### config.mk
export PLATFORM = asap7
export DESIGN_NAME = mem_arbiter
export DESIGN_NICKNAME = d
export VERILOG_FILES = /design/src/rtl/mem_arbiter.sv
export SDC_FILE = /design/constraint.sdc
export NUM_CORES = 1
export LEC_CHECK = 0
export ABC_CLOCK_PERIOD_IN_PS = 470
export BUFFER_PORTS_ARGS = -buffer_cell BUFx2_ASAP7_75t_R
export CORE_MARGIN = 1
export CORE_UTILIZATION = 50
export CORNER = TC
export CTS_CLUSTER_DIAMETER = 50
export DETAILED_ROUTE_END_ITERATION = 7
export PLACE_DENSITY = 0.83
export SLEW_MARGIN = 20
export SYNTH_ARGS = -nofsm -noshare
export SYNTH_HDL_FRONTEND = slang
export SYNTH_SLANG_ARGS = --single-unit
### constraint.sdc
# times in ps, capacitances in fF
create_clock -name clk -period 470 [get_ports clk]
set_clock_uncertainty 20 [all_clocks]
set_input_delay 94 -clock clk [delete_from_list [all_inputs] [get_ports clk]]
set_output_delay 94 -clock clk [all_outputs]
set_load 2 [all_outputs]
### src/rtl/mem_arbiter.sv
// Three-way arbiter and access sequencer for the shared single-port memory (fetch, data, debug).
// Define ARB_FIXED_PRIO_EN for fixed priority debug > data > fetch; default build is round-robin.
module mem_arbiter #(
    parameter int AW      = 16,
    parameter int DW      = 16,
    parameter int MEM_LAT = 1
) (
    input  logic              clk,
    input  logic              rst,
    input  logic [2:0]        req,
    input  logic [2:0]        we,
    input  logic [3*AW-1:0]   addr,
    input  logic [3*DW-1:0]   wdata,
    output logic [2:0]        ack,
    output logic [DW-1:0]     rdata,
    output logic [2:0]        grant,
    output logic              busy,
    output logic              mem_en,
    output logic              mem_we,
    output logic [AW-1:0]     mem_addr,
    output logic [DW-1:0]     mem_wdata,
    input  logic [DW-1:0]     mem_rdata
);

    typedef enum logic [1:0] {
        IDLE  = 2'd0,
        ISSUE = 2'd1,
        WAIT  = 2'd2,
        DONE  = 2'd3
    } state_t;

    localparam logic [2:0] LAT_M1 = 3'(MEM_LAT - 1);

    state_t          state_r;
    logic [2:0]      cnt_r;
    logic [2:0]      ack_r;
    logic [2:0]      grant_r;
    logic            busy_r;
    logic            mem_en_r;
    logic            mem_we_r;
    logic [AW-1:0]   mem_addr_r;
    logic [DW-1:0]   mem_wdata_r;
    logic [DW-1:0]   rdata_r;
`ifndef ARB_FIXED_PRIO_EN
    logic [1:0]      ptr_r;
`endif

    logic [2:0]      win_s;
    logic [2:0]      we_eff_s;
    logic            win_we_s;
    logic [AW-1:0]   win_addr_s;
    logic [DW-1:0]   win_wdata_s;

`ifdef ARB_FIXED_PRIO_EN
    function automatic logic [2:0] pick_fixed(input logic [2:0] r);
        logic [2:0] g;
        if (r[2]) begin
            g = 3'b100;
        end else if (r[1]) begin
            g = 3'b010;
        end else if (r[0]) begin
            g = 3'b001;
        end else begin
            g = 3'b000;
        end
        return g;
    endfunction
`else
    // Rotate so the pointer position is bit 0, take the lowest set bit, rotate back.
    function automatic logic [2:0] pick_rr(input logic [2:0] r, input logic [1:0] p);
        logic [2:0] rot;
        logic [2:0] g_rot;
        logic [2:0] g;
        case (p)
            2'd1:    rot = {r[0], r[2], r[1]};
            2'd2:    rot = {r[1], r[0], r[2]};
            default: rot = r;
        endcase
        if (rot[0]) begin
            g_rot = 3'b001;
        end else if (rot[1]) begin
            g_rot = 3'b010;
        end else if (rot[2]) begin
            g_rot = 3'b100;
        end else begin
            g_rot = 3'b000;
        end
        case (p)
            2'd1:    g = {g_rot[1], g_rot[0], g_rot[2]};
            2'd2:    g = {g_rot[0], g_rot[2], g_rot[1]};
            default: g = g_rot;
        endcase
        return g;
    endfunction

    function automatic logic [1:0] next_ptr(input logic [2:0] g);
        logic [1:0] p;
        case (g)
            3'b001:  p = 2'd1;
            3'b010:  p = 2'd2;
            default: p = 2'd0;
        endcase
        return p;
    endfunction
`endif

    // Winner selection and the winner's address/write data/write enable.
    always_comb begin
        win_s       = 3'b000;
        we_eff_s    = we & 3'b110;
        win_we_s    = 1'b0;
        win_addr_s  = addr[AW-1:0];
        win_wdata_s = wdata[DW-1:0];
`ifdef ARB_FIXED_PRIO_EN
        // An acked requester that is still the top priority goes back through IDLE instead of yielding.
        if (state_r == DONE) begin
            if (pick_fixed(req) == grant_r) begin
                win_s = 3'b000;
            end else begin
                win_s = pick_fixed(req);
            end
        end else if (state_r == IDLE) begin
            win_s = pick_fixed(req);
        end else begin
            win_s = 3'b000;
        end
`else
        if (state_r == DONE) begin
            win_s = pick_rr(req & ~grant_r, ptr_r);
        end else if (state_r == IDLE) begin
            win_s = pick_rr(req, ptr_r);
        end else begin
            win_s = 3'b000;
        end
`endif
        case (win_s)
            3'b010: begin
                win_we_s    = we_eff_s[1];
                win_addr_s  = addr[2*AW-1:AW];
                win_wdata_s = wdata[2*DW-1:DW];
            end
            3'b100: begin
                win_we_s    = we_eff_s[2];
                win_addr_s  = addr[3*AW-1:2*AW];
                win_wdata_s = wdata[3*DW-1:2*DW];
            end
            default: begin
                win_we_s    = we_eff_s[0];
                win_addr_s  = addr[AW-1:0];
                win_wdata_s = wdata[DW-1:0];
            end
        endcase
    end

    // Access sequencer FSM with all outputs registered.
    always_ff @(posedge clk or negedge rst) begin
        if (!rst) begin
            state_r     <= IDLE;
            cnt_r       <= 3'd0;
            ack_r       <= 3'b000;
            grant_r     <= 3'b000;
            busy_r      <= 1'b0;
            mem_en_r    <= 1'b0;
            mem_we_r    <= 1'b0;
            mem_addr_r  <= {AW{1'b0}};
            mem_wdata_r <= {DW{1'b0}};
            rdata_r     <= {DW{1'b0}};
`ifndef ARB_FIXED_PRIO_EN
            ptr_r       <= 2'd0;
`endif
        end else begin
            case (state_r)
                IDLE, DONE: begin
                    ack_r <= 3'b000;
                    if (|win_s) begin
                        state_r     <= ISSUE;
                        grant_r     <= win_s;
                        busy_r      <= 1'b1;
                        mem_en_r    <= 1'b1;
                        mem_we_r    <= win_we_s;
                        mem_addr_r  <= win_addr_s;
                        mem_wdata_r <= win_wdata_s;
`ifndef ARB_FIXED_PRIO_EN
                        ptr_r       <= next_ptr(win_s);
`endif
                    end else begin
                        state_r <= IDLE;
                        grant_r <= 3'b000;
                        busy_r  <= 1'b0;
                    end
                end
                ISSUE: begin
                    mem_en_r <= 1'b0;
                    mem_we_r <= 1'b0;
                    cnt_r    <= LAT_M1;
                    state_r  <= WAIT;
                end
                WAIT: begin
                    if (cnt_r == 3'd0) begin
                        rdata_r <= mem_rdata;
                        ack_r   <= grant_r;
                        state_r <= DONE;
                    end else begin
                        cnt_r <= cnt_r - 3'd1;
                    end
                end
                default: begin
                    state_r  <= IDLE;
                    ack_r    <= 3'b000;
                    grant_r  <= 3'b000;
                    busy_r   <= 1'b0;
                    mem_en_r <= 1'b0;
                    mem_we_r <= 1'b0;
                end
            endcase
        end
    end

    assign ack       = ack_r;
    assign rdata     = rdata_r;
    assign grant     = grant_r;
    assign busy      = busy_r;
    assign mem_en    = mem_en_r;
    assign mem_we    = mem_we_r;
    assign mem_addr  = mem_addr_r;
    assign mem_wdata = mem_wdata_r;

endmodule
==> flow_summary.ini, run 1 <==
[synthesis]
syn_avg_cell_area_um2 = 0.151
yosysSeqAreaShare_pct = 45.8
yosysWarnings = 1
syn_area_um2 = 53.0
synth_cell_types = 29
synth_seq_cells = 64
synth_cells = 351

[global_route]
grt_pass1_wl_um = 1980
overflow = 0
grt_max_degree = 38
grt_most_used_layer = M2
grt_pass1_vias = 4191
use_m3_pct = 19.7
grt_util_m4_pct = 3.38
track_usage_pct = 10.2
grt_use_m2_pct = 21.1

[clock_network]
cts_max_level = 3
cts_buffer_depth = 2
cts_setup_buffers = 0
cts_hold_buf = 0
clock_sinks = 64
cts_resized = 0
cts_root_buffer = BUFx2
clkTransAtPathRegs_ps = 32
clock_latency_ps = 62
cts_tree = done
cts_buffers = 9

[place]
gp_congestion = 0.536
place_area_um2 = 68.4
dp.cells = 642
portBuffers = 175
dp_slack_ps = 86.0
dpl.hpwl_um = 965

[critical_path]
crit_type = flip-flop to flip-flop
cp_top_family = compound AO/OA/AOI/OAI gates
crit_fanout = 21
cpMostUsedCell = AOI22x1
crit_required_ps = 492
start_kind = flip-flop
cpPeakStageDelay_ps = 96
path_buf_inv = 2
cp_cell_sequence = INVx2 > MAJx2 > AO22x1 > AO21x2 > BUFx6f > AOI22x1 > AOI22x1
worst_setup_path_end_kind = flip-flop
critPathSlowestCell = DFFASRHQNx1
cp.arrival_ps = 399

[final_layout]
diodes = 0
area_growth_pct = 32.6
final_layout_size_suffix_gt1_share_pct = 36.5
nets = 699
final_area_um2 = 70.2
stdcell_count = 658

[route]
wl_per_cell_um = 1.94
finalWirelength_um = 1270
drc = 0
vias_per_cell = 6.58
num_vias = 4330
drtIter0Drc = 104
first_pass_iters = 3
antenna_left = 0

[power]
finalPower_mw = 1.10
p_leak_nw = 47.2
p_per_area_nw_per_um2 = 15700
ir_drop_mv = 5.74

[floorplan]
dieArea_um2 = 151
rows = 37
die_y_um = 12.3
die_x_um = 12.3
coreArea_um2 = 102
ios = 177
initial_core_util_pct = 51.7

[sta]
tightest_slew_ps = 177
fin_tns_setup_ps = 0
slew_headroom_pct = 44.6
setup_viol = 0
period_share_pct = 80.4
final_hold_viol_count = 0
setup_ws_ps = 92.1
grt_setup_unrepaired = false
fmax_mhz = 2650
drv_slew = 0
min_period_ps = 378

[run_status]
status = finished clean

[min_path]
hp-class = primary input to flip-flop

[job]
cap_violations = 0
## cell families after synthesis
kind of cell,Yosys count,share of synthesized area [%]
compound gates,143,34.1
xor+xnor,1,0.303
fa+ha+maj,1,0.248
buf+inv,95,11.4
flops,64,45.8
other cells,1,0.0826
simple gates,46,8.06
## registers in the layout (all words and copies together) (netlist names), 2 cells and up
register   count
mem_addr      16
mem_wdata     16
rdata         16
ack            3
cnt_r          3
grant          3
ptr_r          2
state_r        2
## area by class of cell
class                      instances  area (um2)
clock buffer                      16        1.87
fill                             549        32.3
inverter                          67        2.95
multi-input combinational        191        22.7
sequential                        64        24.3
tap                               74        2.16
tie                               64        2.80
timing repair buffer             182        13.5
## placed cells by master, fill, tap and decap left out, types with 3 or more instances in the layout
cell,n
AND3x1,22
AND4x1,4
AO21x1,24
AOI21x1,3
AOI22x1,65
BUFx10,3
BUFx2,185
BUFx3,4
BUFx6f,3
BUFx8,3
DFFASRHQNx1,64
INVx1,66
NAND2x1,12
OA21x2,3
OAI21x1,35
OAI22x1,4
TIEHIx1,64
## cell usage after synthesis, drive strengths merged
cell type / instances / area (um2)
AND2: 3 / 0.321
AOI21: 3 / 0.350
MAJ: 1 / 0.131
OR4: 1 / 0.102
AO32: 1 / 0.117
AND3: 23 / 2.13
BUF: 28 / 3.09
AOI211: 2 / 0.350
OR2: 1 / 0.0875
OA21: 3 / 0.306
OA211: 2 / 0.233
OR3: 2 / 0.175
TIEHI: 1 / 0.0437
INV: 67 / 2.95
OAI21: 35 / 4.08
AO22: 3 / 0.394
AO21: 25 / 2.19
AOI22: 65 / 9.48
NAND2: 12 / 1.05
OAI22: 4 / 0.583
DFFASRHQN: 64 / 24.3
AND4: 4 / 0.408
XOR2: 1 / 0.160
## power by group
part | internal, mW | switching [mW] | total (mW)
Sequential | 0.278 | 0.0614 | 0.340
Clock | 0.0689 | 0.0553 | 0.124
Combinational | 0.262 | 0.377 | 0.639
Total | 0.609 | 0.493 | 1.10
## stage by stage
stage	utilization (%)	hold slack [ps]
after detailed placement	66.7	37.0
final	68.5	28.5
after global placement	66.7	36.6
after floorplan	-	35.0
after global routing	68.5	20.8
after CTS	68.5	25.6
## worst paths after layout
kind | end | slack (ps) | start | cells past startpoint
worst max-delay path | mem_addr[10]$_DFFE_PN0P_ | 92 | ptr_r[0]$_DFFE_PN0P_ | 7
worst min-delay path | mem_addr[3]$_DFFE_PN0P_ | 28 | addr[19] | 3
worst max register to register | mem_addr[10]$_DFFE_PN0P_ | 92 | ptr_r[0]$_DFFE_PN0P_ | 7
worst min register to register | mem_addr[8]$_DFFE_PN0P_ | 36 | mem_addr[8]$_DFFE_PN0P_ | 1
max in group asynchronous | mem_addr[0]$_DFFE_PN0P_ | 294 | rst | 2
min in group asynchronous | rdata[15]$_DFFE_PN0P_ | 33 | rst | 1
## routing by layer
layer | vias to the layer above | wire length, um
M4 | 121 | 159
M7 | - | 0
M3 | 321 | 591
M5 | 0 | 128
M6 | 0 | 0
M2 | 2279 | 394
M1 | 1609 | -
## tightest hold or removal path, stage by stage
cell and delay [ps]:
BUFx2 16, AOI22x1 10, AOI22x1 10
Power figures use the tool's default switching activity.
==> inputs of run 2 (changes only) <==
--- a/config.mk
+++ b/config.mk
@@ -5,14 +5,14 @@
 export SDC_FILE = /design/constraint.sdc
 export NUM_CORES = 1
 export LEC_CHECK = 0
-export ABC_CLOCK_PERIOD_IN_PS = 470
+export ABC_CLOCK_PERIOD_IN_PS = 330
 export BUFFER_PORTS_ARGS = -buffer_cell BUFx2_ASAP7_75t_R
 export CORE_MARGIN = 1
-export CORE_UTILIZATION = 50
+export CORE_UTILIZATION = 45
 export CORNER = TC
 export CTS_CLUSTER_DIAMETER = 50
 export DETAILED_ROUTE_END_ITERATION = 7
-export PLACE_DENSITY = 0.83
+export PLACE_DENSITY = 0.79
 export SLEW_MARGIN = 20
 export SYNTH_ARGS = -nofsm -noshare
 export SYNTH_HDL_FRONTEND = slang
==> constraint.sdc (replaced) <==
# times in ps, capacitances in fF
create_clock -name clk -period 330 [get_ports clk]
set_clock_uncertainty 20 [all_clocks]
set_input_delay 66 -clock clk [delete_from_list [all_inputs] [get_ports clk]]
set_output_delay 66 -clock clk [all_outputs]
set_load 2 [all_outputs]
==> flow_summary.ini, run 2 (same netlist as run 1, synthesis figures left out) <==
[job]
cap_violations = 0

[sta]
final_hold_viol_count = 2
grt_setup_unrepaired = true
tightest_slew_ps = 136
drv_slew = 0
setup_viol = 2
slew_headroom_pct = 57.4
min_period_ps = 332
fmax_mhz = 3010
setup_ws_ps = -1.86
hold_slack_ps = -3.60
period_share_pct = 101

[route]
wl_per_cell_um = 1.89
first_pass_iters = 3
wl_m4_um = 148
vias_per_cell = 6.46
antenna_left = 0
finalWirelength_um = 1320
drc = 0
num_vias = 4498
top_layer = M5
drtIter0Drc = 86
m2Wirelength_um = 413
wl_m3_um = 626

[global_route]
overflow = 0
track_usage_pct = 9.58
grt_pass1_vias = 4517
grt_pass1_wl_um = 2040
grt_max_degree = 65

[place]
gp_congestion = 0.541
portBuffers = 175
dpl.hpwl_um = 1010

[final_layout]
diodes = 0
area_growth_pct = 41.7
final_common_cell = BUFx2
fillers = 645
final_layout_size_suffix_gt1_share_pct = 40.3
postLayoutCoreUtil_pct = 66.0
regArea_um2 = 24.3
nets = 734
final_cell_mix = BUFx2 (177), INVx1 (65), AOI22x1 (65), DFFASRHQNx1 (64), TIEHIx1 (64)
multiInputGateArea_um2 = 22.7

[clock_network]
cts_buffers = 9
cts_hold_buf = 0
clkTransAtPathRegs_ps = 22
cts_buffer_depth = 2
cts_root_buffer = BUFx4
cts_tree = done
cts_max_level = 3
clock_sinks = 64
clock_latency_ps = 61

[critical_path]
worst_setup_path_end_kind = flip-flop
cp.arrival_ps = 352
r2r-end = mem_wdata[12]$_DFFE_PN0P_
startpoint = ptr_r[0]$_DFFE_PN0P_
crit_type = flip-flop to flip-flop
crit_required_ps = 350
r2r_start = ptr_r[0]$_DFFE_PN0P_
r2r_cells = 8
start_kind = flip-flop
worst-r2r-setup-slack_ps = -2
crit_fanout = 9

[run_status]
status = complete, but fails checks
violations = hold timing, setup timing

[floorplan]
rows = 39
coreArea_um2 = 114
ios = 177
initial_core_util_pct = 46.6
die_y_um = 12.9
die_x_um = 12.9
dieArea_um2 = 165

[min_path]
hp-class = primary input to async pin

[power]
p_leak_nw = 55.8
ir_drop_mv = 11.8
finalPower_mw = 1.74
p_per_area_nw_per_um2 = 23200
-- run 2: changes by cell type in the layout (fill, tap and decap cells not counted), sizes merged --
cell  delta
INV      +2
BUF     +32
-- run 2: area by class of cell --
type	instances	share of cell area, %
clock buffer	13	1.92
clock inverter	2	0.214
inverter	67	3.94
multi-input combinational	191	30.3
sequential	64	32.3
tap	78	3.03
tie	64	3.73
timing repair buffer	217	24.5
-- run 2: per-stage QoR --
stage	cell area, um2	worst slack, ps	instances	TNS (ps)
floorplan	55.8	-5.75	414	-159
global placement	71.4	-2.60	668	-23.8
detailed placement	71.4	-5.72	668	-66.6
CTS	73.1	0.546	684	0
global route	75.1	-4.02	696	-32.4
finish	75.1	-1.86	696	-2.72
-- run 2: routing by layer --
layer  GRT usage, %  vias to the layer above
M7                0                        -
M3             18.8                      316
M6                0                        0
M5             5.99                        0
M4             4.20                      123
M1                -                     1678
M2             18.4                     2381
-- run 2: worst max path at each step --
stage | end | slack, ps | cells past startpoint
final | mem_wdata[12]$_DFFE_PN0P_ | -2 | 8
after global routing | mem_wdata[12]$_DFFE_PN0P_ | -4 | 8
after CTS | mem_wdata[12]$_DFFE_PN0P_ | 0.5 | 7
after detailed placement | mem_wdata[12]$_DFFE_PN0P_ | -6 | 8
after global placement | mem_wdata[7]$_DFFE_PN0P_ | -3 | 8
after floorplan | mem_addr[0]$_DFFE_PN0P_ | -6 | 9
-- run 2: worst max-delay path, stage by stage (launching register included) --
cell         delay (ps)
DFFASRHQNx1          76
BUFx3                32
XOR2x2               26
OA211x2              34
AOI211x1             35
BUFx3                31
BUFx12f              19
OAI21x1              15
AOI22x1              17
-- run 2: repair_timing --
action / CTS / global route
pin swaps: 0 / 9
setup buffers: 1 / 9
cloned: 0 / 4
setup endpoints to repair: 4 / 36
gates resized for setup: 0 / 15
-- run 2: report_power, final --
group | leakage, nW | switching [mW] | total (mW) | internal (mW)
Sequential | 11.1 | 0.0733 | 0.471 | 0.397
Clock | 1.94 | 0.0784 | 0.158 | 0.0801
Combinational | 42.8 | 0.588 | 1.11 | 0.523
==> inputs of run 3 (changes only) <==
--- a/config.mk
+++ b/config.mk
@@ -12,7 +12,7 @@
 export CORNER = TC
 export CTS_CLUSTER_DIAMETER = 50
 export DETAILED_ROUTE_END_ITERATION = 7
-export PLACE_DENSITY = 0.79
+export PLACE_DENSITY = 0.83
 export SLEW_MARGIN = 20
 export SYNTH_ARGS = -nofsm -noshare
 export SYNTH_HDL_FRONTEND = slang
==> flow_summary.ini, run 3 (same netlist as run 1, synthesis figures left out) <==
[run_status]
status = finished clean

[route]
finalWirelength_um = 1310
antenna_left = 0
num_vias = 4457
drc = 0
drtIter0Drc = 63
first_pass_iters = 3
vias_per_cell = 6.51
wl_per_cell_um = 1.91

[global_route]
track_usage_pct = 9.65
grt_max_degree = 36
grt_pass1_vias = 4504
grt_pass1_wl_um = 2070
overflow = 0

[sta]
drv_slew = 0
min_period_ps = 330
setup_ws_ps = 0.0995
period_share_pct = 100
setup_viol = 0
fin_tns_setup_ps = 0
fmax_mhz = 3030
grt_setup_unrepaired = true
slew_headroom_pct = 72.3
tightest_slew_ps = 88.8
final_hold_viol_count = 0

[critical_path]
cp_cell_sequence = BUFx3 > NAND2x1 > AND4x1 > AO22x2 > AOI211x1 > BUFx6f > AND2x6 > BUFx12f > AOI22x1
crit_type = flip-flop to flip-flop
cp_top_family = buffers and inverters
cp.arrival_ps = 352
start_kind = flip-flop
worst_setup_path_end_kind = flip-flop
path_buf_inv = 3
r2r_start = ptr_r[0]$_DFFE_PN0P_
crit_required_ps = 352
crit_fanout = 9
critPathSlowestCell = DFFASRHQNx1
startpoint = ptr_r[0]$_DFFE_PN0P_
cpPeakStageDelay_ps = 81

[final_layout]
stdcell_count = 685
postLayoutCoreUtil_pct = 65.1
final_common_cell = BUFx2
nets = 723
diodes = 0
area_growth_pct = 39.7
final_area_um2 = 74.0
final_layout_size_suffix_gt1_share_pct = 39.0
final_cell_mix = BUFx2 (177), INVx1 (65), AOI22x1 (65), DFFASRHQNx1 (64), TIEHIx1 (64)

[clock_network]
clkTransAtPathRegs_ps = 21
clock_latency_ps = 61
cts_max_level = 3
cts_buffers = 9
cts_root_buffer = BUFx4
clock_sinks = 64
cts_tree = done
cts_buffer_depth = 2

[power]
p_per_area_nw_per_um2 = 23300
p_leak_nw = 53.6
ir_drop_mv = 11.8

[min_path]
hold_start = addr[16]
hp-class = primary input to flip-flop

[place]
place_area_um2 = 70.9
dp.cells = 664
dp_slack_ps = -9.23
gp_congestion = 0.551
dpl.hpwl_um = 1020
portBuffers = 175

[floorplan]
coreArea_um2 = 114
ios = 177
die_y_um = 12.9
die_x_um = 12.9
initial_core_util_pct = 46.6
rows = 39
dieArea_um2 = 165

[job]
cap_violations = 0
## run 3: area by class of cell
type                       instances  area (um2)
clock buffer                      14        1.85
clock inverter                     1      0.0729
fill                             577        39.7
inverter                          67        2.96
multi-input combinational        191        22.8
sequential                        64        24.3
tap                               78        2.27
tie                               64        2.80
timing repair buffer             206        17.0
## run 3: power by group
| part | leakage [nW] | total [mW] | internal, mW | switching (mW) |
|---|---|---|---|---|
| registers | 11.1 | 0.476 | 0.397 | 0.0782 |
| clock network | 2.48 | 0.186 | 0.105 | 0.0807 |
| logic | 40.0 | 1.06 | 0.489 | 0.571 |
| total | 53.6 | 1.72 | 0.992 | 0.730 |
## run 3: per-stage QoR
stage | hold slack [ps] | total power [mW]
floorplan | 24.8 | 1.27
global placement | 36.5 | 1.47
detailed placement | 36.8 | 1.49
CTS | 2.86 | 1.68
global route | 0.998 | 1.79
finish | 4.46 | 1.72
## run 3: timing repair
action	4_1_cts	5_1_grt
resized for setup	0	12
endpoints found under the setup margin	35	36
hold buffers	2	0
pin swaps	0	9
endpoints found under the hold margin	10	0
setup buffers	1	2
cloned	0	1
## run 3: routing by layer
layer  wire (um)  global-route usage (%)  part of all wire [%]  vias to the layer above
M2           384                    18.2                    29                     2339
M3           637                    19.1                    49                      336
M4           142                    3.99                    11                      126
M5           142                    6.46                    11                        0
M1             -                       -                     -                     1656
M6             0                       0                     0                        0
M7             0                       0                     0                        -
## run 3: worst paths after layout
| check | endpoint | slack, ps | depth (start not counted) |
|---|---|---|---|
| min | mem_addr[0]$_DFFE_PN0P_ | 4 | 3 |
| max in group asynchronous | mem_wdata[7]$_DFFE_PN0P_ | 238 | 3 |
| min reg2reg | mem_addr[1]$_DFFE_PN0P_ | 36 | 1 |
| min in group asynchronous | grant[0]$_DFFE_PN0P_ | 13 | 3 |
| max reg2reg | mem_addr[11]$_DFFE_PN0P_ | 0.1 | 9 |
| max | mem_addr[11]$_DFFE_PN0P_ | 0.1 | 9 |
## run 3: tightest hold or removal path: cells and delay by family
| family | cells | cell delay [ps] |
|---|---|---|
| AOI/OAI and AO/OA | 2 | 20 |
| buffers and inverters | 1 | 16 |
